--- src/rtl/fetch_stage.sv ---
// Fetch stage: owns the PC, issues single-outstanding word fetches over req/gnt/rvalid,
// and presents InstrFD/PCF_curr/PCPlus4FD to the F/D register. Optional: FETCH_MISALIGN_TRAP_EN.
//
// state  | meaning
// S_REQ  | request at PCF is driven (unless parked on a misaligned redirect)
// S_WAIT | one request granted, waiting for its response (stale = response is discarded)
// S_HOLD | response captured in buf_instr while decode is stalled
module fetch_stage #(
   parameter logic [31:0] RESET_PC  = 32'h0000_0000,
   parameter logic [31:0] NOP_INSTR = 32'h0000_0013
) (
   input  logic        clk,
   input  logic        rst,
   input  logic        StallF,
   input  logic        PCSrcE,
   input  logic [31:0] PCTargetE,
   output logic        imem_req,
   output logic [31:0] imem_addr,
   input  logic        imem_gnt,
   input  logic        imem_rvalid,
   input  logic [31:0] imem_rdata,
`ifdef FETCH_MISALIGN_TRAP_EN
   output logic        FetchMisalignF,
`endif
   output logic [31:0] InstrFD,
   output logic [31:0] PCF_curr,
   output logic [31:0] PCPlus4FD,
   output logic        FetchValidF,
   output logic        FetchBusyF
);

   typedef enum logic [1:0] {
      S_REQ  = 2'd0,
      S_WAIT = 2'd1,
      S_HOLD = 2'd2
   } state_t;

   state_t      state_q, state_d;
   logic [31:0] pcf_q, pcf_d;
   logic [31:0] buf_instr_q, buf_instr_d;
   logic        stale_q, stale_d;
   logic        lost_rsp_q, lost_rsp_d;
   logic [31:0] target;
   logic [31:0] pc_plus4;
   logic        parked;
   logic        granted;

`ifdef FETCH_MISALIGN_TRAP_EN
   logic misalign_q, misalign_d;

   assign target         = PCTargetE;
   assign parked         = misalign_q;
   assign FetchMisalignF = misalign_q;

   always_comb begin
      misalign_d = misalign_q;
      if (PCSrcE) misalign_d = (PCTargetE[1:0] != 2'b00);
   end

   always_ff @(posedge clk) begin
      if (rst) misalign_q <= 1'b0;
      else     misalign_q <= misalign_d;
   end
`else
   logic unused_tgt_lsbs;

   assign unused_tgt_lsbs = ^PCTargetE[1:0];
   assign target          = {PCTargetE[31:2], 2'b00};
   assign parked          = 1'b0;
`endif

   assign pc_plus4   = pcf_q + 32'd4;
   assign granted    = imem_req & imem_gnt;
   assign PCPlus4FD  = pc_plus4;
   assign FetchBusyF = ~FetchValidF;

   always_comb begin
      state_d     = state_q;
      pcf_d       = pcf_q;
      stale_d     = stale_q;
      buf_instr_d = buf_instr_q;
      imem_req    = 1'b0;
      imem_addr   = pcf_q;
      InstrFD     = NOP_INSTR;
      PCF_curr    = pcf_q;
      FetchValidF = 1'b0;
      if (!rst) begin
         case (state_q)
            S_REQ: begin
               imem_req = ~parked;
               if (PCSrcE) pcf_d = target;
               if (granted) begin
                  state_d = S_WAIT;
                  stale_d = PCSrcE;
               end
            end
            S_WAIT: begin
               if (imem_rvalid) begin
                  state_d = S_REQ;
                  stale_d = 1'b0;
                  if (PCSrcE) begin
                     pcf_d = target;
                  end else if (!stale_q) begin
                     InstrFD     = imem_rdata;
                     FetchValidF = 1'b1;
                     if (StallF) begin
                        buf_instr_d = imem_rdata;
                        state_d     = S_HOLD;
                     end else begin
                        pcf_d = pc_plus4;
                     end
                  end
               end else if (PCSrcE) begin
                  // response still in flight; mark it so it is dropped on arrival
                  stale_d = 1'b1;
                  pcf_d   = target;
               end
            end
            S_HOLD: begin
               InstrFD     = buf_instr_q;
               FetchValidF = 1'b1;
               if (PCSrcE) begin
                  pcf_d   = target;
                  state_d = S_REQ;
               end else if (!StallF) begin
                  pcf_d   = pc_plus4;
                  state_d = S_REQ;
               end
            end
            default: state_d = S_REQ;
         endcase
      end
   end

   // a response pending across reset may still arrive; it is ignored in S_REQ
   always_comb begin
      lost_rsp_d = lost_rsp_q;
      if (imem_rvalid || granted) lost_rsp_d = 1'b0;
   end

   always_ff @(posedge clk) begin
      if (rst) begin
         state_q     <= S_REQ;
         pcf_q       <= RESET_PC;
         stale_q     <= 1'b0;
         buf_instr_q <= NOP_INSTR;
         lost_rsp_q  <= 1'b1;
      end else begin
         state_q     <= state_d;
         pcf_q       <= pcf_d;
         stale_q     <= stale_d;
         buf_instr_q <= buf_instr_d;
         lost_rsp_q  <= lost_rsp_d;
      end
   end

   a_rvalid_in_wait: assert property (@(posedge clk) disable iff (rst)
      imem_rvalid |-> ((state_q == S_WAIT) || lost_rsp_q));

endmodule

--- config.mk ---
export PLATFORM = asap7
export DESIGN_NAME = fetch_stage
export DESIGN_NICKNAME = d
export VERILOG_FILES = /design/src/rtl/fetch_stage.sv
export SDC_FILE = /design/constraint.sdc
export NUM_CORES = 1
export LEC_CHECK = 0
export ABC_AREA = 1
export BUFFER_PORTS_ARGS = -buffer_cell BUFx2_ASAP7_75t_R
export CAP_MARGIN = 20
export CORE_AREA = 1 1 13.6 13.8
export CORNER = WC
export DETAILED_ROUTE_END_ITERATION = 12
export DIE_AREA = 0 0 14.6 14.8
export PLACE_DENSITY_LB_ADDON = 0.3
export RECOVER_POWER = 50
export SETUP_SLACK_MARGIN = 15.0
export SLEW_MARGIN = 20
export SYNTH_ARGS = -nofsm -noshare
export SYNTH_HDL_FRONTEND = slang
export SYNTH_SLANG_ARGS = --single-unit
--- constraint.sdc ---
# times in ps, capacitances in fF
create_clock -name clk -period 470 [get_ports clk]
set_input_delay 47 -clock clk [delete_from_list [all_inputs] [get_ports clk]]
set_output_delay 47 -clock clk [all_outputs]
set_load 3 [all_outputs]
--- asap7_excerpts/config.mk ---
# Excerpt of asap7/config.mk
# A value set with ?= is a default, which the design's own settings replace.
export DONT_USE_CELLS          = *x1p*_ASAP7* *xp*_ASAP7*
export DONT_USE_CELLS          += SDF* ICG*
export IO_PLACER_H             ?= M4
export IO_PLACER_V             ?= M5
export MIN_ROUTING_LAYER       ?= M2
export MIN_CLK_ROUTING_LAYER   ?= M4
export MAX_ROUTING_LAYER       ?= M7
--- asap7_excerpts/tech.lef ---
# Excerpt of asap7/lef/asap7_tech_1x_201209.lef
LAYER M1
  TYPE ROUTING ;
  DIRECTION VERTICAL ;
  PITCH 0.036 ;
  WIDTH 0.018 ;
END M1
LAYER M2
  TYPE ROUTING ;
  DIRECTION HORIZONTAL ;
  WIDTH 0.018 ;
  PITCH 0.045 0.036 ;
END M2
LAYER M3
  TYPE ROUTING ;
  DIRECTION VERTICAL ;
  PITCH 0.036 ;
  WIDTH 0.018 ;
END M3
LAYER M4
  TYPE ROUTING ;
  DIRECTION HORIZONTAL ;
  PITCH 0.048 ;
  WIDTH 0.024 ;
END M4
LAYER M5
  TYPE ROUTING ;
  DIRECTION VERTICAL ;
  PITCH 0.048 ;
  WIDTH 0.024 ;
END M5
LAYER M6
  TYPE ROUTING ;
  DIRECTION HORIZONTAL ;
  PITCH 0.064 ;
  WIDTH 0.032 ;
END M6
LAYER M7
  TYPE ROUTING ;
  DIRECTION VERTICAL ;
  PITCH 0.064 ;
  WIDTH 0.032 ;
  TYPE ROUTING ;
  DIRECTION VERTICAL ;
END M7
# Excerpt of asap7/lef/asap7sc7p5t_28_R_1x_220121a.lef
SITE asap7sc7p5t
  CLASS CORE ;
  SIZE 0.054 BY 0.270 ;
END asap7sc7p5t
--- asap7_excerpts/setRC.tcl ---
# Excerpt of asap7/setRC.tcl
# kohm/um and fF/um, for estimates until the routed wires are extracted.
set_layer_rc -layer M2 -resistance 4.62311E-02 -capacitance 1.84542E-01
set_layer_rc -layer M3 -resistance 3.63251E-02 -capacitance 1.53955E-01
set_layer_rc -layer M4 -resistance 2.03083E-02 -capacitance 1.89434E-01
set_layer_rc -layer M5 -resistance 1.93005E-02 -capacitance 1.71593E-01
set_layer_rc -layer M6 -resistance 1.18619E-02 -capacitance 1.76146E-01
set_layer_rc -layer M7 -resistance 1.25311E-02 -capacitance 1.47030E-01
set_wire_rc -signal -resistance 3.23151E-02 -capacitance 1.73323E-01
set_wire_rc -clock -resistance 5.13971E-02 -capacitance 1.44549E-01
--- asap7_excerpts/cells.lib ---
/* Excerpt of the cell library that the flow read, with its values unchanged. Cells: for some kinds
   of gate, the type with the most total area after synthesis of run 1. It also covers part of the
   worst setup path after synthesis of run 1. Delay tables are given for some arcs of that path, cut
   to the rows and columns near its slews and loads. Units and nominal conditions, the same in each
   file, are given once. Everything else is left out. */
/* asap7/lib/NLDM/asap7sc7p5t_AO_RVT_SS_nldm_211120.lib.gz */
library (asap7sc7p5t_AO_RVT_SS_nldm_211120) {
  delay_model : table_lookup;
  capacitive_load_unit (1,ff);
  leakage_power_unit : "1pW";
  time_unit : "1ps";
  voltage_unit : "1V";
  nom_temperature : 100;
  nom_voltage : 0.63;
  operating_conditions (PVT_0P63V_100C) {
    process : 1;
    temperature : 100;
    voltage : 0.63;
  }
  cell (AOI21x1_ASAP7_75t_R) {
    area : 0.11664;
    leakage_power () {
      value : 1808.77;
    }
    pin (Y) {
      direction : output;
      function : "(!A1 * !B) + (!A2 * !B)";
    }
    pin (A1) {
      direction : input;
      capacitance : 1.02945;
    }
    pin (A2) {
      direction : input;
      capacitance : 0.885352;
    }
    pin (B) {
      direction : input;
      capacitance : 1.06635;
    }
  }
}
/* asap7/lib/NLDM/asap7sc7p5t_SEQ_RVT_SS_nldm_220123.lib */
library (asap7sc7p5t_SEQ_RVT_SS_nldm_220123) {
  lu_table_template (delay_template_7x7) {
    variable_1 : input_net_transition;
    variable_2 : total_output_net_capacitance;
  }
  cell (DFFHQNx1_ASAP7_75t_R) {
    area : 0.2916;
    leakage_power () {
      value : 3148.24;
    }
    pin (QN) {
      direction : output;
      function : "IQN";
      timing () {
        related_pin : "CLK";
        timing_sense : non_unate;
        timing_type : rising_edge;
        cell_rise (delay_template_7x7) {
          index_1 ("5, 10");
          index_2 ("5.76, 11.52");
          values ( \
            "110.158, 148.157", \
            "111.962, 149.964" \
          );
        }
      }
    }
    pin (CLK) {
      direction : input;
      capacitance : 0.446638;
    }
    pin (D) {
      direction : input;
      capacitance : 0.524726;
    }
    ff (IQN,IQNN) {
      clocked_on : "CLK";
      next_state : "!D";
    }
  }
}
/* asap7/lib/NLDM/asap7sc7p5t_SIMPLE_RVT_SS_nldm_211120.lib.gz */
library (asap7sc7p5t_SIMPLE_RVT_SS_nldm_211120) {
  lu_table_template (delay_template_7x7_x1) {
    variable_1 : input_net_transition;
    variable_2 : total_output_net_capacitance;
  }
  cell (NAND2x1_ASAP7_75t_R) {
    area : 0.08748;
    leakage_power () {
      value : 1019.9;
    }
    pin (Y) {
      direction : output;
      function : "(!A) + (!B)";
      timing () {
        related_pin : "A";
        timing_sense : negative_unate;
        timing_type : combinational;
        cell_rise (delay_template_7x7_x1) {
          index_1 ("40, 80");
          index_2 ("0.72, 1.44, 2.88");
          values ( \
            "27.0473, 32.5429, 42.1174", \
            "36.5192, 44.0199, 56.3233" \
          );
        }
      }
    }
    pin (A) {
      direction : input;
      capacitance : 0.924899;
    }
    pin (B) {
      direction : input;
      capacitance : 0.924444;
    }
  }
  cell (NAND2x2_ASAP7_75t_R) {
    area : 0.1458;
    pin (Y) {
      direction : output;
      function : "(!A) + (!B)";
      timing () {
        related_pin : "A";
        timing_sense : negative_unate;
        timing_type : combinational;
        cell_rise (delay_template_7x7_x1) {
          index_1 ("20, 40, 80, 160");
          index_2 ("5.76, 11.52, 23.04");
          values ( \
            "34.3372, 53.0471, 89.985", \
            "42.0363, 60.6491, 97.5008", \
            "56.1302, 75.4847, 112.696", \
            "76.3554, 102.763, 143.117" \
          );
        }
      }
    }
    pin (A) {
      direction : input;
      capacitance : 1.79122;
    }
    pin (B) {
      direction : input;
      capacitance : 1.91095;
    }
  }
  cell (NOR2x1_ASAP7_75t_R) {
    area : 0.08748;
    leakage_power () {
      value : 1352.53;
    }
    pin (Y) {
      direction : output;
      function : "(!A * !B)";
      timing () {
        related_pin : "A";
        timing_sense : negative_unate;
        timing_type : combinational;
        cell_fall (delay_template_7x7_x1) {
          index_1 ("40, 80, 160, 320");
          index_2 ("1.44, 2.88, 5.76, 11.52");
          values ( \
            "28.3449, 35.9602, 49.8647, 77.89", \
            "38.8807, 49.1963, 65.5221, 93.3472", \
            "54.0087, 68.5181, 90.6727, 124.382", \
            "75.7201, 95.4401, 126.185, 173.026" \
          );
        }
      }
      timing () {
        related_pin : "B";
        timing_sense : negative_unate;
        timing_type : combinational;
        cell_fall (delay_template_7x7_x1) {
          index_1 ("40, 80");
          index_2 ("1.44, 2.88, 5.76");
          values ( \
            "25.8017, 33.9297, 48.0459", \
            "35.2207, 46.3748, 63.4005" \
          );
        }
      }
    }
    pin (A) {
      direction : input;
      capacitance : 0.940205;
    }
    pin (B) {
      direction : input;
      capacitance : 0.955654;
    }
  }
  cell (OR2x2_ASAP7_75t_R) {
    area : 0.08748;
    pin (Y) {
      direction : output;
      function : "(A) + (B)";
      timing () {
        related_pin : "A";
        timing_sense : positive_unate;
        timing_type : combinational;
        cell_fall (delay_template_7x7_x1) {
          index_1 ("40, 80");
          index_2 ("2.88, 5.76, 11.52");
          values ( \
            "49.4875, 58.1488, 73.2201", \
            "57.5934, 66.4009, 81.6684" \
          );
        }
      }
    }
    pin (A) {
      direction : input;
      capacitance : 0.473034;
    }
    pin (B) {
      direction : input;
      capacitance : 0.486821;
    }
  }
}
Use of the excerpt's cells after synthesis of run 1
cells by type
  cell type         count  area (sq um)
  DFFHQNx1          67     19.537
  AOI21x1           89     10.381
  NAND2x1           57     4.986
  NOR2x1            57     4.986
  OR2x2             10     0.875
  NAND2x2           5      0.729
  other types (22)  378    34.015
  all cells         663    75.510

Cell delays on the worst setup path before layout of run 1
OpenSTA, ideal clock, no wires.

start of the path
  path kind = register -> output
  clock arrival at the launching flip-flop = 0.0 ps

arc by arc
  cell type  arc        edge in and out  input slew (ps)  load capacitance (fF)  cell delay (ps)
  DFFHQNx1   CLK -> QN  rise -> rise     0.0              7.09                   117.1
  NOR2x1     A -> Y     rise -> fall     115.1            3.94                   64.6
  NAND2x2    A -> Y     fall -> rise     68.5             8.47                   61.1
  NOR2x1     A -> Y     rise -> fall     79.7             4.17                   56.4
  NAND2x1    A -> Y     fall -> rise     61.5             2.32                   45.5
  NOR2x1     B -> Y     rise -> fall     53.5             1.49                   29.3
  OR2x2      A -> Y     fall -> fall     41.1             3.00                   50.1

at the end point
  arrival = 424.1 ps
  data required time = 423.0 ps
  path slack = -1.1 ps

==> run summary, run 1 <==
wire per inst -> 1.909 um
crit path kind -> reg -> out
failing checks -> negative setup slack
WHS Endpoint -> PCF_curr[2]$_SDFFE_PP0P_
fin area -> 104.6 um2
Worst Skew -> 6.121 ps
Slew @ Worst Pin -> 199.0 ps
site row count -> 47
area of the multi-input gates -> 47.46 um2
Die X -> 14.60 um
dpl cell area -> 90.35 um2
Nets -> 992
unrepaired setup endpoints after global routing -> yes
Starting Density -> 0.4750
antenna diode count -> 0
Slew Viols, Final -> 0
CTS tree -> built
largest net degree at the start of global routing -> 33
hold path startpoint -> PCTargetE[2]
maxcap violations -> 0
Final Setup Violations -> 76
CP arrival -> 459 ps
FF/Latch Area -> 19.55 um2
most used cell, CP -> BUFx2
Synth Net Count -> 733
first-pass detailed-route iteration total -> 4
Bufs on Longest Clock Path -> 2
CTS H-tree lvls -> 3
final WL -> 1949 um
routed wl M4 -> 194 um
setup slack, reg-to-reg -> -8 ps
period utilization -> 1.077
Crit Reg-Reg Startpoint -> state_q[1]$_SDFFE_PP0P_
setup slack after layout -> -36.23 ps
DR vias/cell -> 6.458
CTS Buf Count -> 9
Syn Std Cell Area -> 75.51 um2
cell family with most CP delay -> simple AND/OR/NAND/NOR gates
Startpoint Class -> register
Root Buffer -> BUFx4
Leakage -> 1539 nW
Required @ worst endpoint -> 423 ps
Final Wtd Congestion -> 0.5682
GRT Util Overall -> 0.1103
gr ovfl total -> 0
wl on M2 -> 651 um
#FFs+latches synth -> 67
worst-path fanout max -> 6
status -> finished, violations left
chip height -> 14.80 um
boundary pin count -> 201
number of cells after detailed placement -> 917
Layout area overhead -> 38.58%
post-synthesis sequential area ratio -> 0.2587
synth warn -> 1
Hold Fails Final Rpt -> 0
Yosys cell types -> 28
Final Non-Filler Cells -> 1021
vias after detailed routing -> 6594
Max VDD drop -> 2007 uV
DPL Wire Length -> 1438 um
worst-skew pair later-pin latency -> 93 ps
first-pass GRT wire length -> 3091 um
DR WL M3 -> 1000 um
pwr/cell area -> 3845 mW/mm2
clk slew on worst S/H paths -> 35 ps
worst hold stages -> 4
worst hold-check path type -> in -> reg
Slowest cell on crit path -> DFFHQNx2
R2R cell count -> 7
DR top layer -> M5
top_reg_cell synth -> DFFHQNx1
FF-to-FF End -> buf_instr_q[19]$_SDFFE_PP0P_
post-synthesis cell count -> 663
crit-path cells -> NOR2x2 -> NAND2x2 -> NOR2x1 -> BUFx2 -> AND4x1 -> OR2x2 -> BUFx2
ys async rst share -> 0
final setup TNS -> -840.4 ps
CP peak stage delay -> 106 ps
Core Area -> 159.0 um2
CP bufs+invs -> 2
drt drc -> 0
die area -> 216.1 um2
share of cells above drive strength 1 -> 0.4746
vias in the first global route -> 6632
Fmax -> 1975 MHz
Syn Area/Cell -> 0.1139 um2
Final ANT Viol Nets -> 0
initial drt markers -> 53
clk sinks -> 67
Slew headroom -> 0.3782
critical path endpoint category -> output port
Fillers -> 779
PortBufs -> 198
minimum clock period after layout -> 506.2 ps
-- worst max path at each step --
stage / endpoint / slack, ps / from / cells after the start
after global placement: PCPlus4FD[18] / 24 / PCF_curr[7]$_SDFFE_PP0P_ / 7
after global routing: PCPlus4FD[21] / -54 / PCF_curr[3]$_SDFFE_PP0P_ / 8
final: PCPlus4FD[19] / -36 / PCF_curr[2]$_SDFFE_PP0P_ / 7
after detailed placement: PCPlus4FD[18] / 19 / PCF_curr[7]$_SDFFE_PP0P_ / 7
after CTS: PCPlus4FD[19] / -38 / PCF_curr[2]$_SDFFE_PP0P_ / 7
after floorplan: PCF_curr[24]$_SDFFE_PP0P_ / 26 / state_q[1]$_SDFFE_PP0P_ / 9
-- registers in the layout, summed over array words and instances, names as in the netlist --
name,count
buf_instr_q,32
stale_q,1
PCF_curr,32
state_q,2
-- routing by layer --
layer,vias to the layer above,GRT usage
M6,0,0
M5,0,0.04034
M1,2630,-
M3,414,0.2423
M2,3428,0.2140
M7,-,0
M4,122,0.03618
-- placed cells by master (no fill, tap or decap), types with 2 or more instances in the layout --
cell type / instances
OAI21x1: 40
XOR2x2: 13
BUFx2: 239
OR3x1: 4
DFFHQNx1: 66
BUFx6f: 49
NOR2x1: 50
INVx3: 2
BUFx10: 3
AND2x4: 2
AND4x1: 4
INVx1: 85
NAND2x2: 11
AND2x2: 46
OR2x2: 10
BUFx12f: 2
NOR3x1: 7
BUFx4: 9
BUFx5: 2
NAND3x1: 6
AOI21x1: 89
NAND2x1: 51
BUFx4f: 2
OA21x2: 5
AO21x1: 48
OAI22x1: 29
NOR2x2: 9
BUFx24: 2
AOI211x1: 4
INVx5: 2
BUFx3: 20
AND3x1: 3
INVx2: 5
-- cells by family after synthesis --
family / share of synthesized area
DFF: 0.2587
AOI/OAI and AO/OA: 0.3319
and+or+nand+nor: 0.2551
xor gates and xnor gates: 0.02974
buffers and inverters: 0.1245
-- cell usage after synthesis (6+ instances only) --
library cell	instances	area share
DFFHQNx1	67	0.26
OAI21x1	40	0.062
AO21x1	48	0.056
BUFx2	62	0.060
AND2x2	48	0.056
NOR3x1	7	0.015
OAI22x1	29	0.056
XOR2x2	13	0.028
OR2x2	10	0.012
NAND2x1	57	0.066
NOR2x1	57	0.066
INVx1	86	0.050
NAND3x1	6	0.013
AOI21x1	89	0.14
-- repair_timing --
action,4_1_cts,5_1_grt
pin swaps,68,14
endpoints found under the setup margin,58,86
gates cloned,5,0
hold buffers,24,0
setup buffers,48,11
gates resized for setup,126,11
hold endpoints to repair,24,0
-- layout make-up --
type                    instances  area share
multi-input cells             435      0.4535
flip-flops and latches         67      0.1868
repair buffers                318      0.2696
clock inverters                 4    0.005713
well taps                      94     0.02619
clock buffers                  12     0.01909
inverters                      91     0.03901
-- where the power goes --
part / switching [W] / total [W] / internal [W]
Clock: 0.0000546 / 0.000126 / 0.0000714
Sequential: 0.00000749 / 0.000149 / 0.000141
Combinational: 0.0000697 / 0.000127 / 0.0000561
-- worst reg2reg max path: stages, from the launching register on --
cell and delay (ps):
DFFHQNx1 107, NAND2x2 28, INVx1 27, NAND2x2 46, NOR2x1 62, INVx1 110, BUFx2 78, AOI21x1 20
-- through the flow --
stage | setup slack [ps] | total power, W | util | hold slack [ps]
5_1_grt | -54.23 | 0.0004136 | 0.6582 | 0.7447
6_report | -36.23 | 0.0004024 | 0.6582 | 4.022
3_5_place_dp | 18.72 | 0.0002663 | 0.5683 | 82.21
4_1_cts | -38.22 | 0.0004013 | 0.6513 | 1.012
2_1_floorplan | 25.69 | 0.0002367 | - | 56.06
3_3_place_gp | 23.99 | 0.0002653 | 0.5683 | 81.33
(Power assumes the default switching activity.)
==> inputs of run 2 (changes only) <==
==> config.mk (replaced) <==
export PLATFORM = asap7
export DESIGN_NAME = fetch_stage
export DESIGN_NICKNAME = d
export VERILOG_FILES = /design/src/rtl/fetch_stage.sv
export SDC_FILE = /design/constraint.sdc
export NUM_CORES = 1
export LEC_CHECK = 0
export BUFFER_PORTS_ARGS = -buffer_cell BUFx2_ASAP7_75t_R
export CAP_MARGIN = 20
export CORE_AREA = 1 1 13.3 13.5
export CORNER = WC
export DETAILED_ROUTE_END_ITERATION = 12
export DIE_AREA = 0 0 14.3 14.5
export PLACE_DENSITY = 0.78
export RECOVER_POWER = 50
export SETUP_SLACK_MARGIN = 15.0
export SLEW_MARGIN = 10
export SYNTH_ARGS = -nofsm -noshare
export SYNTH_HDL_FRONTEND = slang
export SYNTH_SLANG_ARGS = --single-unit
==> run 2 against run 1 <==
  * The flow still finishes with violations (negative setup slack)
  * Via count is 3.2% higher
  * Setup slack got worse by 59 ps
  * Register-to-register slack got worse by 4 ps
  * Synthesized area shrank 4.3%
  * Worst hold slack better by 9.0 ps
  * Routed wire length grew 7.0%
  * Synthesized cell count down 3.8%
  * Non-clock buffer count decreased by 4
  * Cell count down 8.3%
  * Largest cell class unchanged
  * Highest routed layer unchanged
==> run summary, run 2 <==
period utilization -> 1.203 (was 1.077)
top_reg_cell synth -> DFFHQNx1 (unchanged)
DR WL M3 -> 1051 um (was 1000 um)
first-pass GRT wire length -> 3099 um (was 3091 um)
critical path endpoint category -> output port (unchanged)
Syn Area/Cell -> 0.1133 um2 (was 0.1139 um2)
Worst Skew -> 5.630 ps (was 6.121 ps)
DPL Wire Length -> 1340 um (was 1438 um)
most used cell, CP -> OR5x1 (was BUFx2)
CP peak stage delay -> 97 ps (was 106 ps)
final WL -> 2085 um (was 1949 um)
P_int -> 0.0002812 W (was 0.0002690 W)
largest net degree at the start of global routing -> 52 (was 33)
cell family with most CP delay -> simple AND/OR/NAND/NOR gates (unchanged)
worst-skew pair later-pin latency -> 92 ps (was 93 ps)
DR vias/cell -> 7.271 (was 6.458)
worst hold stages -> 3 (was 4)
Gate power share -> 0.278 (was 0.316)
boundary pin count -> 201 (unchanged)
leading post-synthesis cells by cell area -> DFFHQNx1, BUFx2, OA211x2 (was DFFHQNx1, AOI21x1, NAND2x1)
setup slack, reg-to-reg -> -12 ps (was -8 ps)
Layout area overhead -> 36.46% (was 38.58%)
vias in the first global route -> 6309 (was 6632)
CTS H-tree lvls -> 3 (unchanged)
routed wl M4 -> 247 um (was 194 um)
PortBufs -> 198 (unchanged)
R2R cell count -> 9 (was 7)
ys async rst share -> 0 (unchanged)
Slew headroom -> 0.4558 (was 0.3782)
Nets -> 909 (was 992)
Starting Density -> 0.4746 (was 0.4750)
dpl ws -> -10.21 ps (was 18.72 ps)
vias after detailed routing -> 6806 (was 6594)
Syn Std Cell Area -> 72.26 um2 (was 75.51 um2)
CP bufs+invs -> 1 (was 2)
first-pass detailed-route iteration total -> 4 (unchanged)
clk sinks -> 67 (unchanged)
site row count -> 46 (was 47)
minimum clock period after layout -> 565.6 ps (was 506.2 ps)
Required @ worst endpoint -> 423 ps (about the same)
unrepaired setup endpoints after global routing -> yes (unchanged)
Final Wtd Congestion -> 0.5730 (was 0.5682)
Leakage -> 1625 nW (was 1539 nW)
worst-path fanout max -> 6 (unchanged)
sequential share of power -> 0.366 (was 0.371)
post-synthesis cell count -> 638 (was 663)
#FFs+latches synth -> 67 (unchanged)
pwr/cell area -> 4006 mW/mm2 (was 3845 mW/mm2)
share of cells above drive strength 1 -> 0.5900 (was 0.4746)
failing checks -> negative setup slack (unchanged)
Sw Ratio -> 0.2841 (was 0.3276)
wire per inst -> 2.228 um (was 1.909 um)
maxcap violations -> 0 (unchanged)
Slowest cell on crit path -> OR5x1 (was DFFHQNx2)
antenna diode count -> 0 (unchanged)
synth warn -> 1 (unchanged)
WHS Endpoint -> PCF_curr[2]$_SDFFE_PP0P_ (unchanged)
die area -> 207.4 um2 (was 216.1 um2)
Net Switching -> 0.0001122 W (was 0.0001318 W)
CTS tree -> built (unchanged)
highest-count cells in the layout ignoring fill and taps -> BUFx2, INVx1, DFFHQNx1, BUFx6f, OA211x2 (was BUFx2, AOI21x1, INVx1)
Final Setup Violations -> 64 (was 76)
synth cell count leaders -> BUFx2, INVx1, DFFHQNx1 (was AOI21x1, INVx1, DFFHQNx1)
setup slack after layout -> -95.57 ps (was -36.23 ps)
clk slew on worst S/H paths -> 35 ps (about the same)
hold path startpoint -> PCTargetE[2] (unchanged)
Synth area leader -> DFFHQNx1 (unchanged)
Synth Net Count -> 708 (was 733)
gr ovfl total -> 0 (unchanged)
Slew @ Worst Pin -> 174.1 ps (was 199.0 ps)
Startpoint Class -> register (unchanged)
Final Non-Filler Cells -> 936 (was 1021)
FF/Latch Area -> 19.54 um2 (was 19.55 um2)
Bufs on Longest Clock Path -> 2 (unchanged)
crit path kind -> reg -> out (unchanged)
CP arrival -> 519 ps (was 459 ps)
post-synthesis sequential area ratio -> 0.2704 (was 0.2587)
chip height -> 14.50 um (was 14.80 um)
CTS Buf Count -> 9 (unchanged)
commonest non-fill, non-tap cell in the layout -> BUFx2 (unchanged)
worst hold-check path type -> in -> reg (unchanged)
Final ANT Viol Nets -> 0 (unchanged)
GRT Util Overall -> 0.1144 (was 0.1103)
Root Buffer -> BUFx4 (unchanged)
wl on M2 -> 693 um (was 651 um)
Fillers -> 701 (was 779)
Die X -> 14.30 um (was 14.60 um)
initial drt markers -> 169 (was 53)
clock group share of total power -> 0.356 (was 0.313)
top-count cell post-synth -> BUFx2 (was AOI21x1)
drt drc -> 0 (unchanged)
status -> finished, violations left (unchanged)
Fmax -> 1768 MHz (was 1975 MHz)
Max VDD drop -> 1980 uV (was 2007 uV)
Core Area -> 152.2 um2 (was 159.0 um2)
Yosys cell types -> 34 (was 28)
area of the multi-input gates -> 41.48 um2 (was 47.46 um2)
Crit Reg-Reg Startpoint -> PCF_curr[3]$_SDFFE_PP0P_ (was state_q[1]$_SDFFE_PP0P_)
Synth top area share -> 0.2704 (was 0.2587)
number of cells after detailed placement -> 850 (was 917)
crit-path cells -> OR5x1 -> OR5x1 -> OR4x1 -> XNOR2x2 -> BUFx6f (was NOR2x2 -> NAND2x2 -> NOR2x1 -> BUFx2 -> AND4x1 -> OR2x2 -> BUFx2)
FF-to-FF End -> PCF_curr[16]$_SDFFE_PP0P_ (was buf_instr_q[19]$_SDFFE_PP0P_)
Hold Fails Final Rpt -> 0 (unchanged)
Slew Viols, Final -> 0 (unchanged)
==> run 2: cell count changes in the layout (fill, tap and decap cells not counted), moves of 14 or more <==
cell	before	now
NOR2x1	50	15
OAI22x1	29	1
AO21x1	48	27
AND3x1	3	23
OR3x1	4	18
XNOR2x2	1	20
BUFx2	239	221
OA211x2	0	52
INVx1	85	69
OA21x2	5	20
AOI21x1	89	0
AO32x1	0	36
BUFx6f	49	67
OAI21x1	40	6
==> run 2: kinds of logic (layout without fill, tap and decap cells) <==
group / count (synthesis) / count (layout) / share of synthesized area
buffers and inverters: 199 / 404 / 0.1778
AND/OR/NAND/NOR: 190 / 190 / 0.2458
AO/OA/AOI/OAI: 160 / 161 / 0.2571
flip-flops: 67 / 67 / 0.2704
XOR/XNOR: 22 / 22 / 0.04903
==> run 2: stage by stage <==
stage	util	cell area (um2)	hold slack (ps)	power, W	setup TNS, ps
floorplan	-	73.06	69.89	0.0002192	-545.4
global placement	0.5536	84.29	96.13	0.0002426	-6.875
detailed placement	0.5536	84.29	95.80	0.0002437	-10.21
CTS	0.6344	96.58	0.2521	0.0003916	-2132
global route	0.6477	98.60	3.492	0.0004046	-3661
finish	0.6477	98.60	13.06	0.0003950	-2520
==> run 2: area by class of cell <==
class                           count  area share
Clock buffer                       14     0.02543
Clock inverter                      2    0.001774
Inverter                           74     0.03371
Multi-Input combinational cell    373      0.4207
Sequential cell                    67      0.1981
Tap cell                           92     0.02721
Timing Repair Buffer              314      0.2931
==> run 2: timing repair <==
item,in CTS,in global routing
gates cloned,4,3
hold endpoints to repair,28,2
resized for setup,142,40
pin swaps,31,35
hold buffers,28,2
setup buffers,27,10
endpoints found under the setup margin,61,104
==> run 2: worst max-delay path by stage <==
stage	cells past startpoint	slack, ps	startpoint	to
after floorplan	7	-50	PCF_curr[2]$_SDFFE_PP0P_	PCPlus4FD[20]
after global placement	5	-7	PCF_curr[6]$_SDFFE_PP0P_	PCPlus4FD[20]
after detailed placement	5	-10	PCF_curr[5]$_SDFFE_PP0P_	PCPlus4FD[20]
after CTS	5	-95	PCF_curr[6]$_SDFFE_PP0P_	PCPlus4FD[20]
after global routing	5	-112	PCF_curr[3]$_SDFFE_PP0P_	PCPlus4FD[20]
final	5	-96	PCF_curr[3]$_SDFFE_PP0P_	PCPlus4FD[20]
==> run 2: metal layers <==
layer	up-vias	GRT usage	part of all wire
M7	-	0	0
M6	0	0	0
M5	0	0.03970	0.044
M4	106	0.04584	0.12
M3	546	0.2381	0.50
M2	3596	0.2320	0.33
M1	2558	-	-
==> run 2: worst register-to-register path, stage delays in order (launching register included) <==
cell and delay, ps:
DFFHQNx1 84, OR5x1 90, BUFx3 41, BUFx6f 29
OR4x2 77, OAI21x1 26, BUFx3 30, BUFx3 22
AND3x1 34, OA21x2 31
==> run 2: power by group through the flow <==
stage / Combinational (W) / Sequential [W] / Clock [W]
3_3_place_gp: 0.0000928 / 0.000150 / 0
2_1_floorplan: 0.0000679 / 0.000151 / 0
5_1_grt: 0.000114 / 0.000145 / 0.000146
6_report: 0.000110 / 0.000145 / 0.000140
4_1_cts: 0.000107 / 0.000144 / 0.000140
3_5_place_dp: 0.0000939 / 0.000150 / 0
==> inputs of run 3 (changes only) <==
--- a/config.mk
+++ b/config.mk
@@ -11,7 +11,7 @@
 export CORNER = WC
 export DETAILED_ROUTE_END_ITERATION = 12
 export DIE_AREA = 0 0 14.3 14.5
-export PLACE_DENSITY = 0.78
+export PLACE_DENSITY = 0.87
 export RECOVER_POWER = 50
 export SETUP_SLACK_MARGIN = 15.0
 export SLEW_MARGIN = 10
==> run 3 against run 2 <==
  * The flow still finishes with violations (negative setup slack)
  * Critical endpoint is now PCPlus4FD[31]
  * Routed wire length down 4.4%
  * Clock-buffer cell count fell by 1
  * Total power is 5.8% lower
  * Clock skew up 1.3 ps
  * Setup slack improved by 3.6 ps
  * Clock power is 14% lower
  * Maximum frequency up 0.64%
  * Via count fell by 1.2%
==> run summary, run 3 (synthesis results as in run 2) <==
minimum clock period after layout -> 562.0 ps (was 565.6 ps)
pwr/cell area -> 3843 mW/mm2 (was 4006 mW/mm2)
share of cells above drive strength 1 -> 0.5826 (was 0.5900)
worst hold-check path type -> in -> reg (unchanged)
final WL -> 1993 um (was 2085 um)
Slew headroom -> 0.5830 (was 0.4558)
total power draw -> 0.0003721 W (was 0.0003950 W)
Slew @ Worst Pin -> 133.4 ps (was 174.1 ps)
crit-path cells -> OR5x1 -> BUFx3 -> OR3x1 -> OR2x6 -> NOR2x2 -> XNOR2x2 -> BUFx6f (was OR5x1 -> OR5x1 -> OR4x1 -> XNOR2x2 -> BUFx6f)
Final Setup Violations -> 58 (was 64)
clk slew on worst S/H paths -> 38 ps (was 35 ps)
Nets -> 906 (was 909)
CTS tree -> built (unchanged)
Starting Density -> 0.4746 (unchanged)
Startpoint Class -> register (unchanged)
number of cells after detailed placement -> 852 (was 850)
Core Area -> 152.2 um2 (unchanged)
boundary pin count -> 201 (unchanged)
final setup TNS -> -2323 ps (was -2520 ps)
gr ovfl total -> 0 (unchanged)
crit path kind -> reg -> out (unchanged)
Final ANT Viol Nets -> 0 (unchanged)
dpl ws -> -4.184 ps (was -10.21 ps)
failing checks -> negative setup slack (unchanged)
cell family with most CP delay -> simple AND/OR/NAND/NOR gates (unchanged)
antenna diode count -> 0 (unchanged)
largest net degree at the start of global routing -> 47 (was 52)
unrepaired setup endpoints after global routing -> yes (unchanged)
DR vias/cell -> 7.210 (was 7.271)
CTS Buf Count -> 9 (unchanged)
Bufs on Longest Clock Path -> 2 (unchanged)
clk sinks -> 67 (unchanged)
wire per inst -> 2.136 um (was 2.228 um)
die area -> 207.4 um2 (unchanged)
vias in the first global route -> 6101 (was 6309)
CP peak stage delay -> 85 ps (was 97 ps)
commonest non-fill, non-tap cell in the layout -> BUFx2 (unchanged)
CP bufs+invs -> 2 (was 1)
Leakage -> 1584 nW (was 1625 nW)
GRT Util Overall -> 0.1098 (was 0.1144)
first-pass GRT wire length -> 2965 um (was 3099 um)
Fillers -> 694 (was 701)
DPL Wire Length -> 1276 um (was 1340 um)
Die X -> 14.30 um (unchanged)
Root Buffer -> BUFx4 (unchanged)
highest-count cells in the layout ignoring fill and taps -> BUFx2, INVx1, DFFHQNx1 (was BUFx2, INVx1, DFFHQNx1, BUFx6f, OA211x2)
first-pass detailed-route iteration total -> 4 (unchanged)
CP arrival -> 515 ps (was 519 ps)
initial drt markers -> 177 (was 169)
status -> finished, violations left (unchanged)
worst-path fanout max -> 3 (was 6)
final core utilization -> 0.6361 (was 0.6477)
vias after detailed routing -> 6727 (was 6806)
Max VDD drop -> 1622 uV (was 1980 uV)
CTS H-tree lvls -> 3 (unchanged)
Fmax -> 1779 MHz (was 1768 MHz)
Slew Viols, Final -> 0 (unchanged)
Slowest cell on crit path -> DFFHQNx1 (was OR5x1)
period utilization -> 1.196 (was 1.203)
PortBufs -> 198 (unchanged)
Final Non-Filler Cells -> 933 (was 936)
chip height -> 14.50 um (unchanged)
critical path endpoint category -> output port (unchanged)
Required @ worst endpoint -> 423 ps (about the same)
site row count -> 46 (unchanged)
Layout area overhead -> 34.02% (was 36.46%)
maxcap violations -> 0 (unchanged)
Hold Fails Final Rpt -> 0 (unchanged)
setup slack after layout -> -91.99 ps (was -95.57 ps)
Worst Skew -> 6.921 ps (was 5.630 ps)
Final Wtd Congestion -> 0.6082 (was 0.5730)
drt drc -> 0 (unchanged)
worst-skew pair later-pin latency -> 94 ps (was 92 ps)
## run 3: changes by cell type in the layout (fill, tap and decap cells not counted), moves of 2 or more
| cell | before | now |
|---|---|---|
| INVx2 | 4 | 1 |
| BUFx6f | 67 | 57 |
| BUFx2 | 221 | 226 |
| BUFx4f | 2 | 4 |
| OA211x2 | 52 | 54 |
| INVx1 | 69 | 72 |
## run 3: per-stage QoR
stage               area (um2)  hold WS (ps)
finish                   96.84         6.462
CTS                      94.42       0.06835
global placement         84.37         94.79
global route             96.84        0.9496
detailed placement       84.37         94.89
floorplan                73.06         69.89
## run 3: worst min-delay path, cell delays in order
cell and delay (ps):
BUFx2 23, AO32x1 27, AO32x1 29
## run 3: cell type report
cell class                 instances  area (um2)  share of cell area
inverter                          74       3.281             0.03388
clock buffer                      13       2.027             0.02093
multi-input combinational        375       41.23              0.4258
clock inverter                     3      0.2624            0.002710
sequential                        67       19.54              0.2017
timing repair buffer             309       27.82              0.2873
tap                               92       2.683             0.02770
## run 3: power breakdown
| group | internal [W] | total (W) | leakage, nW | switching [W] |
|---|---|---|---|---|
| Sequential | 0.000140 | 0.000145 | 180 | 0.00000438 |
| Combinational | 0.0000517 | 0.000106 | 1360 | 0.0000534 |
| Clock | 0.0000689 | 0.000121 | 42.7 | 0.0000519 |
| Total | 0.000261 | 0.000372 | 1580 | 0.000110 |
## run 3: repair_timing
action | CTS | global route
resized for setup | 125 | 24
endpoints found under the hold margin | 24 | 6
pin swaps | 21 | 17
hold buffers | 24 | 6
gates cloned | 7 | 3
endpoints found under the setup margin | 59 | 81
setup buffers | 15 | 10
## run 3: per-layer routing
layer  GRT usage  routed length, um  up-vias
M1             -                  -     2560
M2        0.2323                673     3422
M3        0.2141                933      611
M4       0.04659                272      134
M5       0.04370                114        0
M6             0                  0        0
M7             0                  0        -
## run 3: path summary, 6_finish.rpt
| path | startpoint | endpoint | slack [ps] | cells past startpoint |
|---|---|---|---|---|
| hold reg to reg | PCF_curr[1]$_SDFFE_PP0P_ | PCF_curr[1]$_SDFFE_PP0P_ | 96 | 2 |
| setup reg to reg | PCF_curr[6]$_SDFFE_PP0P_ | PCF_curr[21]$_SDFFE_PP0P_ | 0.3 | 6 |
| hold / removal | PCTargetE[15] | PCF_curr[15]$_SDFFE_PP0P_ | 6 | 3 |
| setup / recovery | PCF_curr[6]$_SDFFE_PP0P_ | PCPlus4FD[31] | -92 | 7 |
